$ cat src/rtl/cva5_config.sv
// Core configuration: branch predictor sizing and checkpoint capacity.
package cva5_config;

    typedef struct packed {
        int unsigned RAS_ENTRIES;
    } branch_predictor_config_t;

    typedef struct packed {
        branch_predictor_config_t BP;
    } cpu_config_t;

    localparam cpu_config_t EXAMPLE_CONFIG = '{BP: '{RAS_ENTRIES: 4}};

    // Number of branch checkpoints that may be in flight at once.
    localparam int unsigned MAX_IDS = 8;

endpackage

$ cat src/rtl/cva5_types.sv
// Shared type definitions for the fetch-stage control logic.
package cva5_types;

    typedef enum logic [1:0] {
        INIT,
        RUN,
        RECOVER
    } ras_ctrl_state_t;

endpackage

$ cat src/rtl/cva5_fifo.sv
// Small synchronous FIFO; head entry is visible on data_out while valid.
// Reset is synchronous so a same-cycle flush can still read the head entry.
module cva5_fifo #(
    parameter type DATA_TYPE = logic,
    parameter int unsigned FIFO_DEPTH = 4
) (
    input  logic     clk,
    input  logic     rst,
    input  logic     push,
    input  logic     pop,
    input  DATA_TYPE data_in,
    output DATA_TYPE data_out,
    output logic     valid
);
    localparam int unsigned PTR_W = (FIFO_DEPTH > 1) ? $clog2(FIFO_DEPTH) : 1;
    localparam int unsigned CNT_W = $clog2(FIFO_DEPTH + 1);

    DATA_TYPE           r_mem [FIFO_DEPTH];
    logic [PTR_W-1:0]   r_rd_ptr;
    logic [PTR_W-1:0]   r_wr_ptr;
    logic [CNT_W-1:0]   r_count;
    logic               w_push;
    logic               w_pop;

    assign valid    = (r_count != '0);
    assign data_out = r_mem[r_rd_ptr];
    assign w_push   = push & (r_count != CNT_W'(FIFO_DEPTH));
    assign w_pop    = pop & valid;

    // Pointer and occupancy tracking
    always_ff @(posedge clk) begin
        if (rst) begin
            r_rd_ptr <= '0;
            r_wr_ptr <= '0;
            r_count  <= '0;
        end else begin
            if (w_push)
                r_wr_ptr <= (r_wr_ptr == PTR_W'(FIFO_DEPTH - 1)) ? '0 : r_wr_ptr + 1'b1;
            if (w_pop)
                r_rd_ptr <= (r_rd_ptr == PTR_W'(FIFO_DEPTH - 1)) ? '0 : r_rd_ptr + 1'b1;
            if (w_push && !w_pop)
                r_count <= r_count + 1'b1;
            else if (w_pop && !w_push)
                r_count <= r_count - 1'b1;
        end
    end

    // Storage write; contents need no reset since valid gates them
    always_ff @(posedge clk) begin
        if (w_push)
            r_mem[r_wr_ptr] <= data_in;
    end

endmodule

$ cat src/rtl/ras_ctrl.sv
// Return address stack sequencing: turns fetch decode and back-end events into
// RAS push/pop/checkpoint strobes, tracking stack depth and in-flight checkpoints.
module ras_ctrl
    import cva5_config::*;
    import cva5_types::*;
#(
    parameter cpu_config_t CONFIG = EXAMPLE_CONFIG
) (
    input  logic        clk,
    input  logic        rst,
    input  logic        fetch_valid,
    input  logic        is_call,
    input  logic        is_return,
    input  logic        is_branch,
    input  logic [31:0] call_return_addr,
    input  logic        branch_retired,
    input  logic        fetch_flush,
    input  logic        early_branch_flush,
    output logic        ras_push,
    output logic        ras_pop,
    output logic [31:0] ras_new_addr,
    output logic        ras_branch_fetched,
    output logic        ras_branch_retired,
    output logic        return_valid,
    output logic        fetch_hold
);
    localparam int unsigned DEPTH_W = $clog2(CONFIG.BP.RAS_ENTRIES + 1);
    localparam int unsigned OUT_W   = $clog2(MAX_IDS + 1);
    localparam logic [DEPTH_W-1:0] DEPTH_MAX = DEPTH_W'(CONFIG.BP.RAS_ENTRIES);
    localparam logic [OUT_W-1:0]   OUT_MAX   = OUT_W'(MAX_IDS);

    ras_ctrl_state_t        r_state;
    logic [DEPTH_W-1:0]     r_depth;
    logic [OUT_W-1:0]       r_outstanding;

    logic                   w_flush;
    logic                   w_ckpt_full;
    logic                   w_fetch_en;
    logic                   w_fifo_rst;
    logic                   w_ckpt_valid;
    logic [DEPTH_W-1:0]     w_ckpt_depth;

    assign w_flush     = fetch_flush | early_branch_flush;
    assign w_ckpt_full = (r_outstanding == OUT_MAX);
    assign fetch_hold  = (r_state != RUN) | w_flush | w_ckpt_full;

    // A held fetch is not accepted, so none of its decode strobes may reach the RAS
    assign w_fetch_en         = fetch_valid & ~fetch_hold;
    assign ras_push           = w_fetch_en & is_call;
    assign ras_pop            = w_fetch_en & is_return & (r_depth != '0);
    assign ras_branch_fetched = w_fetch_en & is_branch;
    assign ras_branch_retired = branch_retired & (r_outstanding != '0);
    assign ras_new_addr       = call_return_addr;
    assign return_valid       = (r_depth != '0) & (r_state == RUN);

    // Controller state: one settle cycle after reset and after every flush
    always_ff @(posedge clk or posedge rst) begin
        if (rst) begin
            r_state <= INIT;
        end else begin
            unique case (r_state)
                INIT:    r_state <= RUN;
                RUN:     r_state <= w_flush ? RECOVER : RUN;
                RECOVER: r_state <= w_flush ? RECOVER : RUN;
                default: r_state <= INIT;
            endcase
        end
    end

    // In-flight checkpoint count, mirrors the checkpoint FIFO occupancy
    always_ff @(posedge clk or posedge rst) begin
        if (rst) begin
            r_outstanding <= '0;
        end else if (w_flush) begin
            r_outstanding <= '0;
        end else if (ras_branch_fetched && !ras_branch_retired) begin
            r_outstanding <= r_outstanding + 1'b1;
        end else if (ras_branch_retired && !ras_branch_fetched) begin
            r_outstanding <= r_outstanding - 1'b1;
        end
    end

    // Valid stack depth; a full stack rolls over so depth saturates
    always_ff @(posedge clk or posedge rst) begin
        if (rst) begin
            r_depth <= '0;
        end else if (fetch_flush) begin
            if (w_ckpt_valid)
                r_depth <= w_ckpt_depth;
        end else if (early_branch_flush) begin
            r_depth <= r_depth;
        end else if (ras_push && !ras_pop) begin
            if (r_depth != DEPTH_MAX)
                r_depth <= r_depth + 1'b1;
        end else if (ras_pop && !ras_push) begin
            r_depth <= r_depth - 1'b1;
        end
    end

    assign w_fifo_rst = rst | w_flush;

    cva5_fifo #(
        .DATA_TYPE  (logic [DEPTH_W-1:0]),
        .FIFO_DEPTH (MAX_IDS)
    ) u_depth_ckpt (
        .clk      (clk),
        .rst      (w_fifo_rst),
        .push     (ras_branch_fetched),
        .pop      (ras_branch_retired),
        .data_in  (r_depth),
        .data_out (w_ckpt_depth),
        .valid    (w_ckpt_valid)
    );

endmodule

$ cat config.mk
export PLATFORM = asap7
export DESIGN_NAME = ras_ctrl
export DESIGN_NICKNAME = d
export VERILOG_FILES = /design/src/rtl/cva5_config.sv /design/src/rtl/cva5_types.sv /design/src/rtl/cva5_fifo.sv /design/src/rtl/ras_ctrl.sv
export SDC_FILE = /design/constraint.sdc
export NUM_CORES = 1
export LEC_CHECK = 0
export BUFFER_PORTS_ARGS = -buffer_cell BUFx4_ASAP7_75t_R
export CORE_ASPECT_RATIO = 0.9
export CORE_MARGIN = 2
export CORE_UTILIZATION = 55
export CORNER = WC
export CTS_CLUSTER_DIAMETER = 20
export DETAILED_ROUTE_END_ITERATION = 7
export PLACE_DENSITY = 0.82
export SYNTH_ARGS = -nofsm -noshare
export SYNTH_HDL_FRONTEND = slang
export SYNTH_SLANG_ARGS = --single-unit
$ cat constraint.sdc
# times in ps, capacitances in fF
create_clock -name clk -period 1080 [get_ports clk]
set_input_delay 162 -clock clk [delete_from_list [all_inputs] [get_ports clk]]
set_output_delay 162 -clock clk [all_outputs]
set_load 0.5 [all_outputs]
[Yosys cells after proc, flatten, opt, wreduce, memory -nomap -nowiden]
Memories as Yosys holds them, arrays and structs flattened. A register that Yosys moved wholly into a read port is not among the register bits.
Index checks and enable logic that the tools add are counted.
Storage, ports and cells
  memory bits (writable): 24
  word-level logic and storage cells: 80
  bits in registers: 19
  input bits: 41
  memories kept: 1
Cells by class
  bitwise logic cells: 14
  multiplexer cells: 19
  $add $sub $neg: 8
  equality and inequality tests: 11
  reductions and logical operators: 21
Memories
  u_depth_ckpt.r_mem: words 8, bits a word 3, read ports 1, clocked after memory_dff 1, wr ports 1, line cva5_fifo.sv:18  | DATA_TYPE r_mem [FIFO_DEPTH];
Operator list (count)
  2-to-1 mux 3 bit: 10
  2-to-1 mux 4 bit: 5
  adder 3 x 1 -> 3 bit, second input constant: 3
  AND 1 bit: 9
  nonzero test 3 bit: 3
  adder 4 x 1 -> 4 bit, second input constant: 2
  nonzero test 4 bit: 2
  subtractor 4 x 1 -> 4 bit, second input constant: 2
  equality test 3 bit, second input constant: 2
  logical AND 1 bit: 6
  zero test 1 bit: 6
  equality test 4 bit, second input constant: 1
  != test 2 x 1 -> 1 bit, second input constant: 2
  != test 4 bit, second input constant: 1
  bitwise OR 1 bit: 4
  case mux 2 bit (2 select lines): 1
  AND reduction 4 bit: 1
  != test 3 x 2 -> 1 bit, second input constant: 1
  != test 3 bit, second input constant: 1
  subtractor 3 x 1 -> 3 bit, second input constant: 1
  equality test 2 x 1 -> 1 bit, second input constant: 1
  equality test 2 bit, second input constant: 1
  zero test 2 bit: 1
  2-to-1 mux 1 bit: 2
  5 further kinds: 5

[Logic depth before layout (Yosys ltp)]
Gate-level depths: netlist of the first run.
  depth after elaboration: 12
  gate-level depth with buffers: 11
  mapped depth without buffers: 9

[By module]
A second synthesis of the first run with hierarchy kept.
Unflattened totals
  cell total of the unflattened synthesis: 338
  area, all modules: 41.568 µm²
Modules (own cells, without submodules)
  cva5_fifo: cells an instance 215, area an instance 27.527 µm², sequential area each 10.789 µm², instances 1
  ras_ctrl: cells an instance 123, area an instance 14.041 µm², sequential area each 3.412 µm², instances 1

[Worst setup path after synthesis of the first run]
Ideal clock, no wire load.
  path kind: input-to-reg
  start: input port fetch_flush
  end: register u_depth_ckpt.r_count[2]
  stages: 10
  arrival: 586.4 ps
  buffers on the path: 1
  setup slack: 465.3 ps
  data required time: 1051.7 ps
  cell sequence: BUFx6f -> OR2x6 -> OR3x2 -> OR4x1 -> INVx1 -> FAx1 -> OR4x1 -> AO31x2 -> AOI21x1 -> OA21x2
On the way
  cells in the longest elaborated chain, start to end: 10
RTL lines
  start, declared: line ras_ctrl.sv:17  | input logic fetch_flush,
  bitwise OR 1 bit (*): line ras_ctrl.sv:43  | assign w_flush = fetch_flush | early_branch_flush;
  bitwise OR 1 bit (2 in series): line ras_ctrl.sv:45  | assign fetch_hold = (r_state != RUN) | w_flush | w_ckpt_full;
  inverter 1 bit: line ras_ctrl.sv:48  | assign w_fetch_en = fetch_valid & ~fetch_hold;
  AND 1 bit: line ras_ctrl.sv:48
  AND 1 bit: line ras_ctrl.sv:51  | assign ras_branch_fetched = w_fetch_en & is_branch;
  AND 1 bit: line cva5_fifo.sv:27  | assign w_push = push & (r_count != CNT_W'(FIFO_DEPTH));
  zero test 1 bit: line cva5_fifo.sv:43  | else if (w_pop && !w_push)
  logical AND 1 bit: line cva5_fifo.sv:43
  nonzero test 2 bit (no source line)
  end signal, assigned: line cva5_fifo.sv:42  | r_count <= r_count + 1'b1;
  end signal, assigned: line cva5_fifo.sv:44  | r_count <= r_count - 1'b1;
  end, declared: line cva5_fifo.sv:21  | logic [CNT_W-1:0] r_count;
Mark *: on every way between the ends. The rest lies on a longest branch, timed or not.
A chain may end at the register's enable or synchronous reset.

[Worst setup path after layout of the first run]
  start: register r_outstanding[0]
  end: output port ras_branch_fetched
On the way
  cells in the longest elaborated chain, start to end: 5
RTL lines
  start, declared: line ras_ctrl.sv:34  | logic [OUT_W-1:0] r_outstanding;
  start signal, assigned: line ras_ctrl.sv:77  | r_outstanding <= r_outstanding + 1'b1;
  start signal, assigned: line ras_ctrl.sv:79  | r_outstanding <= r_outstanding - 1'b1;
  equality test 4 bit: line ras_ctrl.sv:44  | assign w_ckpt_full = (r_outstanding == OUT_MAX);
  bitwise OR 1 bit: line ras_ctrl.sv:45
  inverter 1 bit: line ras_ctrl.sv:48
  AND 1 bit: line ras_ctrl.sv:48
  AND 1 bit: line ras_ctrl.sv:51
  end, declared: line ras_ctrl.sv:22  | output logic ras_branch_fetched,
Every way passes these cells.

==> results of run 1 <==
[area by class of cell]
| cell class | count | area [um^2] |
|---|---|---|
| tie | 9 | 0.3937 |
| clock buffer | 7 | 1.006 |
| sequential | 46 | 14.20 |
| inverter | 48 | 2.100 |
| multi-input combinational | 205 | 22.51 |
| timing repair buffer | 14 | 1.429 |
| clock inverter | 1 | 0.1021 |
| fill | 375 | 30.87 |
| tap | 60 | 1.750 |
[layout by cell type (no fill, tap or decap), types with 2 or more instances in the layout]
cell type	Yosys	final
INVx1	48	48
DFFHQNx1	37	37
NAND2x1	33	33
OA21x2	25	25
AND3x1	20	20
OA211x2	16	16
OR3x1	14	14
AND2x2	14	14
BUFx4	0	14
AOI21x1	12	12
AO21x1	11	11
DFFASRHQNx1	9	9
TIEHIx1	1	9
AND4x1	8	8
NOR2x1	5	5
AND5x1	5	5
BUFx2	45	5
OAI21x1	4	4
OR2x2	3	3
XOR2x2	3	3
NOR3x1	3	3
OA31x2	3	3
OR5x2	3	3
XNOR2x2	3	3
FAx1	3	3
NAND3x1	2	2
AO211x2	2	2
OR4x1	2	2
AO31x2	2	2
[stage by stage]
step | std cells | utilization | area [um^2]
after global placement | 382 | 0.5700 | 42.38
after floorplan | 356 | - | 42.89
after global routing | 390 | 0.5849 | 43.49
after CTS | 390 | 0.5849 | 43.49
final | 390 | 0.5849 | 43.49
after detailed placement | 382 | 0.5700 | 42.38
[routing by layer]
layer | global-route usage | up-vias
M1 | - | 1088
M2 | 0.1258 | 1483
M3 | 0.1045 | 172
M4 | 0.01601 | 57
M5 | 0.01930 | 2
M6 | 0.0003695 | 0
M7 | 0 | -
[worst max-delay path by stage]
stage | to | slack, ps | depth (start not counted)
6_report | ras_branch_fetched | 443 | 4
5_1_grt | ras_pop | 421 | 4
4_1_cts | ras_pop | 443 | 4
3_5_place_dp | u_depth_ckpt.r_count[2] | 422 | 10
3_3_place_gp | u_depth_ckpt.r_count[2] | 428 | 10
2_1_floorplan | u_depth_ckpt.r_count[2] | 465 | 10
[power by group through the flow]
stage                     Combinational, mW  Clock (mW)  Sequential, mW
after global routing                 0.0284      0.0294          0.0509
final                                0.0271      0.0280          0.0504
after global placement               0.0267           0          0.0519
after CTS                            0.0271      0.0283          0.0504
after detailed placement             0.0271           0          0.0519
after floorplan                      0.0290           0          0.0476
[state kept, by name, summed over array words and instances (netlist names), named ones only]
register               flops
r_depth                    3
r_outstanding              4
r_state                    2
u_depth_ckpt.r_count       4
u_depth_ckpt.r_mem        24
u_depth_ckpt.r_rd_ptr      3
u_depth_ckpt.r_wr_ptr      3
[logic make-up after synthesis]
logic type               Yosys count  synth area share
flip-flops                        46            0.3338
AO/OA/AOI/OAI                     78            0.2197
buffers and inverters             96            0.1361
AND/OR/NAND/NOR                  116            0.2653
XOR/XNOR                           7           0.02673
other                              1          0.001028
adder cells (fa/ha/maj)            4           0.01748
==> impl_results.md, run 1 <==
- Slew Limit Fails: 0
- Top_reg_cell synth: DFFHQNx1
- Area grow syn2layout: 2.229%
- Hold Crit Start: u_depth_ckpt.r_mem[6][2]
- PnR Total Power: between 0.1 and 0.15 mW
- Gr usage total: 0.05470
- DP Wirelength: 560.5 um
- CP Launch Type: flip-flop
- CP Buf/Inv Count: 1
- Yosys warning count: 1
- Clock root buffer: BUFx2
- Die Area: roughly 160 um^2
- R2r endpoint: r_depth[2]
- Net switching power: around 0.032 mW
- Most frequent cell after synthesis: INVx1
- # DRC: 0
- Final hold slack: roughly 80 ps
- Peak Freq: ~1600 MHz
- DR iter-0 viols: 105
- Ant diodes: 0
- WL M3: 346 um
- Nets: ~370
- Distinct cells, synth: 39
- Cell-internal power: approximately 0.073 mW
- Reg2reg start: r_depth[2]
- Post-Syn Instances: approximately 350
- CTS Buffer Depth: 2
- Routability Congestion: between 0.5 and 0.6
- Via density: between 7 and 8
- Setup crit start: r_outstanding[0]
- Initial DRT Pass Iterations: 4
- Overflow after GRT: 0
- Maximum vdd drop: around 990 uV
- Vias in the first global route: ~2600
- Worst-Margin Slew: around 240 ps
- Largest net degree at the start of global routing: 19
- Setup repair after global routing missed its margin: false
- Total wire length: between 700 and 800 um
- # port buffers: 14
- Minimum clock period: roughly 640 ps
- Die width: between 10 and 15 um
- Clk Latency, worst-skew pair: roughly 86 ps
- Initial Utilization: 0.5722
- Setup WS post-layout: 442.6 ps
- Resize count post-CTS: 0
- Status: complete, no violations
- Core ar.: between 70 and 80 um^2
- Max_slew headroom: 0.2649
- # rows: 30
- Post-CTS Setup Bufs: 0
- Sw frac: 0.3007
- Num CTS Buffers: 5
- Post-synth top cells: INVx1, BUFx2, DFFHQNx1
- Yosys reg bits: 46
- CTS tree: done
- Power per cell area: about 2400 nW/um^2
- Placement Setup Slack: 422.1 ps
- CP Max Fanout: 13
- R2R cell count: 9
- Worst Hold Class: reg -> reg
- CP Class: reg -> out
- CTS Hold Bufs: 0
- Final period util: 0.5902
- CP max-delay cell: DFFASRHQNx1
- Hold endpoint: u_depth_ckpt.r_mem[6][2]
- Synth Cell Area: between 40 and 50 um^2
- Reg2Reg Setup Slack: ~450 ps
- Fin. Hold Viols: 0
- Top cell type's share of synthesized area: 0.2536
- Wirelength per Cell: 1.877 um
- Worst path cell trace: NAND3x1 -> OA211x2 -> AND2x2 -> BUFx4
- Pleak: 543.2 nW
- Post-synthesis sequential area ratio: 0.3338
- Nature of the critical path endpoint: primary output
- DR vias: around 2800
- Clock Power Share: 0.265
- Cell taking the most area after synthesis: DFFHQNx1
- Worst Path Required: a little over 900 ps
- Layout cell share with drive strength beyond 1: 0.3091
- Asr flop ratio synth: 0.1957
- Total Neg Setup Slack: 0 ps
- Clk slew on worst S/H paths: 69 ps
- Largest cells by area after synthesis: DFFHQNx1, DFFASRHQNx1, BUFx2
- Seq pwr share: 0.478
- Worst Clk Skew: about 9.6 ps
- Worst path arrival time: roughly 480 ps
- M4 WL: 75 um
- Comb power frac: 0.257
- Count of boundary I/O pins: 79
- Die Y: approximately 12 um
- Clock Sinks: 46
- Hold depth: 1
- Worst path max stage delay: roughly 150 ps
- Max-cap viol count: 0
- M2 wire length: 281 um
- First-pass GRT wire length: approximately 1.2 mm
- Syn Area/Cell: between 0.1 and 0.15 um^2
- CTS HTree Levels: 2
- CP delay by family, top: flip-flops
- Final setup viols: 0
- Post-DRT Antenna Nets: 0
No activity file was read; power rests on OpenSTA's default activity.
==> inputs of run 2 (changes only) <==
Clock period 1080 ps to 660 ps, I/O delays scaled along.
==> run 2 against run 1 <==
Net effect: via count is 1.1% lower; hold slack worse by 34 ps; critical path type is now reg -> reg; first-iteration DRC count is 8.6% lower; largest power group unchanged; die area stayed put; combinational power is 90% higher.
==> impl_results.md, run 2 (synthesis gave the netlist of run 1 again) <==
- Final setup viols: 0 (unchanged)
- Setup crit start: r_outstanding[0]
- Fillers: 374 (-0.27%)
- Power per cell area: 3869 nW/um^2 (+60%)
- Net switching power: 0.05136 mW (+62%)
- CTS HTree Levels: 2 (unchanged)
- Cell-internal power: 0.1169 mW (+60%)
- Final period util: 0.8859
- Maximum vdd drop: 1549 uV (+56%)
- Reg2Reg Setup Slack: 75 ps (-379 ps)
- Count of boundary I/O pins: 79 (unchanged)
- Clock Sinks: 46 (unchanged)
- Ant diodes: 0 (unchanged)
- # rows: 30 (unchanged)
- Clk slew on worst S/H paths: 64 ps (-5 ps)
- Via density: 7.030 (-2.1%)
- Pleak: 544.9 nW (+0.32%)
- R2r endpoint: u_depth_ckpt.r_count[2]
- Resize count post-CTS: 0 (unchanged)
- Clk Latency, worst-skew pair: 87 ps (about the same)
- Gr usage total: 0.05408 (-0.0006239)
- Clock root buffer: BUFx2
- Die Area: 163.8 um^2 (unchanged)
- Max-cap viol count: 0 (unchanged)
- Sw frac: 0.3043 (+0.003642)
- Minimum clock period: roughly 580 ps
- Overflow after GRT: 0 (unchanged)
- CP Class: reg -> reg
- Total Neg Setup Slack: 0 ps (unchanged)
- CP Max Fanout: 7 (-6)
- Max_slew headroom: 0.2731 (+0.008272)
- Num CTS Buffers: 5 (unchanged)
- Worst path cell trace: AND4x1 -> NOR3x1 -> OR4x1 -> INVx1 -> FAx1 -> OR4x1 -> AO31x2 -> AOI21x1 -> OA21x2
- Core ar.: 74.36 um^2 (unchanged)
- Peak Freq: 1710 MHz
- Regs by FF count: u_depth_ckpt.r_mem x24, r_outstanding x4, u_depth_ckpt.r_count x4
- Max reg flops: 24 (unchanged)
- R2R cell count: 9 (unchanged)
- Post-DRT Antenna Nets: 0 (unchanged)
- DR iter-0 viols: 96 (-8.6%)
- Worst-Margin Slew: 232.6 ps (-2.647 ps)
- # DRC: 0 (unchanged)
- DP Wirelength: 557 um (-0.62%)
- Seq pwr share: 0.453 (-0.025)
- CTS Buffer Depth: 2 (unchanged)
- Clock Power Share: 0.242 (-0.023)
- Die width: 13.27 um (unchanged)
- CP Launch Type: flip-flop
- Wirelength per Cell: 1.832 um (-2.4%)
- Worst Hold Class: in -> async
- CP delay by family, top: simple AND/OR/NAND/NOR gates
- # port buffers: 14 (unchanged)
- First-pass GRT wire length: 1.178 mm (-2.1%)
- CP most frequent cell: OR4x1
- Initial Utilization: 0.5722 (unchanged)
- Fin. Hold Viols: 0 (unchanged)
- Initial DRT Pass Iterations: 3 (-1)
- Post-Route Utilization: 0.5867 (+0.001765)
- CP max-delay cell: DFFASRHQNx1
- Nets: 377 (+1.1%)
- Worst path max stage delay: 145 ps (-6 ps)
- Nature of the critical path endpoint: flip-flop
- Largest net degree at the start of global routing: 19 (unchanged)
- Flip-flop and latch area: 14.20 um^2 (unchanged)
- Biggest register: u_depth_ckpt.r_mem
- Most common cell after layout, fill and taps aside: INVx1
- Worst path arrival time: 656 ps (+180 ps)
- Area of the multi-input gates: 22.51 um^2 (unchanged)
- Die Y: 12.34 um (unchanged)
- CTS tree: done
- Comb power frac: 0.305 (+0.048)
- Reg2reg start: r_outstanding[0]
- DR vias: 2770 (-1.1%)
- Slew Limit Fails: 0 (unchanged)
- Worst Path Required: 731 ps (-187 ps)
- CP Buf/Inv Count: 1 (unchanged)
- Total wire length: 722 um (-1.4%)
- Commonest non-fill, non-tap cells in the layout: INVx1, DFFHQNx1, NAND2x1, OA21x2, AND3x1
- Vias in the first global route: 2530 (-2.5%)
- Area grow syn2layout: 2.537%
- Setup repair after global routing missed its margin: false
- Status: complete, no violations
- Layout cell share with drive strength beyond 1: 0.3174 (+0.008274)
- Worst Clk Skew: 10.80 ps (+1.248 ps)
- CTS Hold Bufs: 0 (unchanged)
- Post-CTS Setup Bufs: 0 (unchanged)
- Routability Congestion: 0.5944 (unchanged)
-- run 2: cell count changes in the layout (fill, tap and decap cells not counted) --
| cell | previous run | this run |
|---|---|---|
| BUFx10 | 1 | 0 |
| INVx3 | 0 | 1 |
| BUFx2 | 5 | 10 |
| INVx5 | 1 | 0 |
-- run 2: worst register-to-register path, delay by kind of cell (launching register included) --
family | cells | stage delay [ps]
compound gates | 3 | 87
fa+ha+maj | 1 | 35
simple gates | 4 | 275
flops | 1 | 145
buf+inv | 1 | 30
-- run 2: worst max path at each step --
| stage | to | slack, ps | depth (start not counted) |
|---|---|---|---|
| after floorplan | u_depth_ckpt.r_count[2] | 108 | 10 |
| after global routing | u_depth_ckpt.r_count[2] | 58 | 9 |
| after CTS | u_depth_ckpt.r_count[2] | 79 | 9 |
| final | u_depth_ckpt.r_count[2] | 75 | 9 |
| after global placement | u_depth_ckpt.r_count[2] | 71 | 10 |
| after detailed placement | u_depth_ckpt.r_count[2] | 66 | 10 |
-- run 2: stage by stage --
step                      cells  instance area [um^2]  power [mW]  worst slack [ps]  hold slack [ps]
after floorplan             356                 42.89      0.1250             108.3            75.79
after global placement      386                 42.68      0.1303             71.39            77.74
after detailed placement    386                 42.68      0.1306             65.72            78.91
after CTS                   394                 43.62      0.1698             79.01            43.86
after global routing        394                 43.62      0.1743             58.28            43.07
final                       394                 43.62      0.1688             75.28            43.84
-- run 2: cell type report --
class,count,area share
clock buffer,7,0.02005
clock inverter,1,0.001671
inverter,48,0.04813
multi-input combinational,205,0.5160
sequential,46,0.3255
tap,60,0.04011
tie,9,0.009024
timing repair buffer,18,0.03944
-- run 2: per-layer routing --
metal / routed length [um] / up-vias / global-route usage
M6: 0 / 0 / 0.0003695
M2: 290 / 1444 / 0.1288
M4: 70 / 64 / 0.01003
M1: - / 1096 / -
M5: 31 / 2 / 0.02256
M3: 330 / 164 / 0.1013
M7: 0 / - / 0
-- run 2: power groups by stage --
| stage | Combinational, mW | Sequential [mW] | Clock, mW |
|---|---|---|---|
| 2_1_floorplan | 0.0471 | 0.0778 | 0 |
| 3_3_place_gp | 0.0513 | 0.0790 | 0 |
| 3_5_place_dp | 0.0517 | 0.0789 | 0 |
| 4_1_cts | 0.0518 | 0.0765 | 0.0415 |
| 5_1_grt | 0.0540 | 0.0771 | 0.0432 |
| 6_report | 0.0515 | 0.0764 | 0.0409 |
==> inputs of run 3 (changes only) <==
Settings changed: CTS_BUF_LIST set to BUFx4_ASAP7_75t_R.
==> run 3 against run 2 <==
Net effect: cell count did not move; clock power fell by 14%; global-route usage about the same; hold slack gained 7.9 ps; sequential power about the same; largest cell class unchanged; largest power group unchanged.
==> impl_results.md, run 3 (synthesis gave the netlist of run 1 again) <==
- Die width: 13.27 um (unchanged)
- Worst-Margin Slew: 232.2 ps (-0.3618 ps)
- Resize count post-CTS: 0 (unchanged)
- Fin. Hold Viols: 0 (unchanged)
- Reg2reg start: r_outstanding[0]
- Worst Path Required: 728 ps (-3 ps)
- Seq pwr share: 0.469 (+0.016)
- Setup repair after global routing missed its margin: false
- R2R cell count: 9 (unchanged)
- Final setup viols: 0 (unchanged)
- # DRC: 0 (unchanged)
- Post-CTS Setup Bufs: 0 (unchanged)
- CP Launch Type: flip-flop
- Max reg flops: 24 (unchanged)
- Vias in the first global route: 2536 (+0.24%)
- Die Area: 163.8 um^2 (unchanged)
- M4 WL: 74 um (+5.7%)
- Commonest non-fill, non-tap cells in the layout: INVx1, DFFHQNx1, NAND2x1, OA21x2
- Clk Latency, worst-skew pair: 84 ps (-2 ps)
- R2r endpoint: u_depth_ckpt.r_count[2]
- Post-DRT Antenna Nets: 0 (unchanged)
- Worst path cell trace: AND4x1 -> NOR3x1 -> OR4x1 -> INVx1 -> FAx1 -> OR4x1 -> AO31x2 -> AOI21x1 -> OA21x2
- Area after DPL: 42.68 um^2 (unchanged)
- Reg2Reg Setup Slack: 83 ps (+8 ps)
- Net switching power: 0.05149 mW (+0.26%)
- # rows: 30 (unchanged)
- Pleak: 540.7 nW (-0.78%)
- Cell-internal power: 0.1111 mW (-4.9%)
- Comb power frac: 0.316 (+0.011)
- Clk slew on worst S/H paths: 40 ps (-24 ps)
- CP Class: reg -> reg
- Gr usage total: 0.05433 (+0.0002523)
- Count of boundary I/O pins: 79 (unchanged)
- Most common cell after layout, fill and taps aside: INVx1
- Regs by FF count: u_depth_ckpt.r_mem x24, r_outstanding x4, u_depth_ckpt.r_count x4
- Num CTS Buffers: 5 (unchanged)
- Max_slew headroom: 0.2743 (+0.001131)
- Nets: 377 (unchanged)
- Biggest register: u_depth_ckpt.r_mem
- Clock Sinks: 46 (unchanged)
- CTS HTree Levels: 2 (unchanged)
- Area grow syn2layout: 2.126%
- CP most frequent cell: OR4x1
- Status: complete, no violations
- Slew Limit Fails: 0 (unchanged)
- Initial DRT Pass Iterations: 4 (+1)
- Maximum vdd drop: 1542 uV (-0.45%)
- Worst Clk Skew: 6.172 ps (-4.627 ps)
- DR vias: 2778 (+0.29%)
- DP Wirelength: 557 um (unchanged)
- Total Neg Setup Slack: 0 ps (unchanged)
- Overflow after GRT: 0 (unchanged)
- Worst Hold Class: in -> async
- M2 wire length: 284 um (-2.1%)
- Via density: 7.051 (+0.29%)
- CP Max Fanout: 7 (unchanged)
- WL M3: 328 um (-0.61%)
- Final period util: 0.8740 (-0.01194)
- Total wire length: 718 um (-0.55%)
- Setup WS post-layout: 83.16 ps (+7.879 ps)
- Worst path max stage delay: 138 ps (-8 ps)
- Wirelength per Cell: 1.822 um (-0.55%)
- Final hold slack: 51.72 ps (+7.884 ps)
- Die Y: 12.34 um (unchanged)
- Largest net degree at the start of global routing: 19 (unchanged)
- Max-cap viol count: 0 (unchanged)
- Fillers: 380 (+1.6%)
- Placement Setup Slack: 65.72 ps (unchanged)
- Initial Utilization: 0.5722 (unchanged)
- Clock Power Share: 0.215 (-0.027)
- # port buffers: 14 (unchanged)
- CTS Hold Bufs: 0 (unchanged)
- First-pass GRT wire length: 1.183 mm (+0.42%)
- CP max-delay cell: DFFASRHQNx1
- Worst path arrival time: 645 ps (-11 ps)
- Ant diodes: 0 (unchanged)
- Nature of the critical path endpoint: flip-flop
- Sw frac: 0.3156 (+0.01128)
- Clock root buffer: BUFx4
- Peak Freq: 1734 MHz (+1.4%)
- Post-Layout Inst Area: 43.45 um^2 (-0.40%)
- Layout cell share with drive strength beyond 1: 0.3174 (unchanged)
- Power per cell area: 3755 nW/um^2 (-2.9%)
- Minimum clock period: 576.8 ps (-7.880 ps)
- CTS tree: done
- Core ar.: 74.36 um^2 (unchanged)
- Routability Congestion: 0.5944 (unchanged)
- DR iter-0 viols: 96 (unchanged)
- CTS Buffer Depth: 2 (unchanged)
## run 3: changes by cell type in the layout (fill, tap and decap cells not counted)
cell	before	now
BUFx2	10	4
BUFx24	1	0
BUFx4	14	20
INVx4	0	1
## run 3: layout make-up
class                   count  area (um^2)  area share
repair buffers             18        1.720     0.03960
flip-flops and latches     46        14.20      0.3268
clock buffers               6       0.6124     0.01409
multi-input cells         205        22.51      0.5181
well taps                  60        1.750     0.04027
clock inverters             2       0.1604    0.003691
tie cells                   9       0.3937    0.009060
inverters                  48        2.100     0.04832
## run 3: routing by layer
layer,GRT usage,share of wire
M7,0,0
M6,0.0003695,0
M5,0.02106,0.043
M4,0.01218,0.10
M3,0.1015,0.46
M2,0.1293,0.40
## run 3: metrics by stage
step                      cells  total power [mW]    util
after detailed placement    386            0.1306  0.5739
final                       394            0.1632  0.5843
after CTS                   394            0.1641  0.5843
after global placement      386            0.1303  0.5739
after global routing        394            0.1687  0.5843
after floorplan             356            0.1250       -
## run 3: worst max-delay path by stage
stage                                start                       to  slack (ps)
after global routing      r_outstanding[0]  u_depth_ckpt.r_count[2]          64
after global placement         fetch_flush  u_depth_ckpt.r_count[2]          71
after detailed placement       fetch_flush  u_depth_ckpt.r_count[2]          66
after floorplan                fetch_flush  u_depth_ckpt.r_count[2]         108
after CTS                 r_outstanding[0]  u_depth_ckpt.r_count[2]          84
final                     r_outstanding[0]  u_depth_ckpt.r_count[2]          83
## run 3: power groups by stage
stage	sequential [mW]	combinational [mW]	clock, mW
2_1_floorplan	0.0778	0.0471	0
3_3_place_gp	0.0790	0.0513	0
3_5_place_dp	0.0789	0.0517	0
4_1_cts	0.0765	0.0517	0.0359
5_1_grt	0.0770	0.0540	0.0377
6_report	0.0764	0.0516	0.0351
## run 3: worst max-delay path, delay by kind of cell (launching register included)
kind	cells	cell delay [ps]
fa+ha+maj	1	35
simple gates	4	272
buf+inv	1	30
compound gates	3	86
flops	1	138
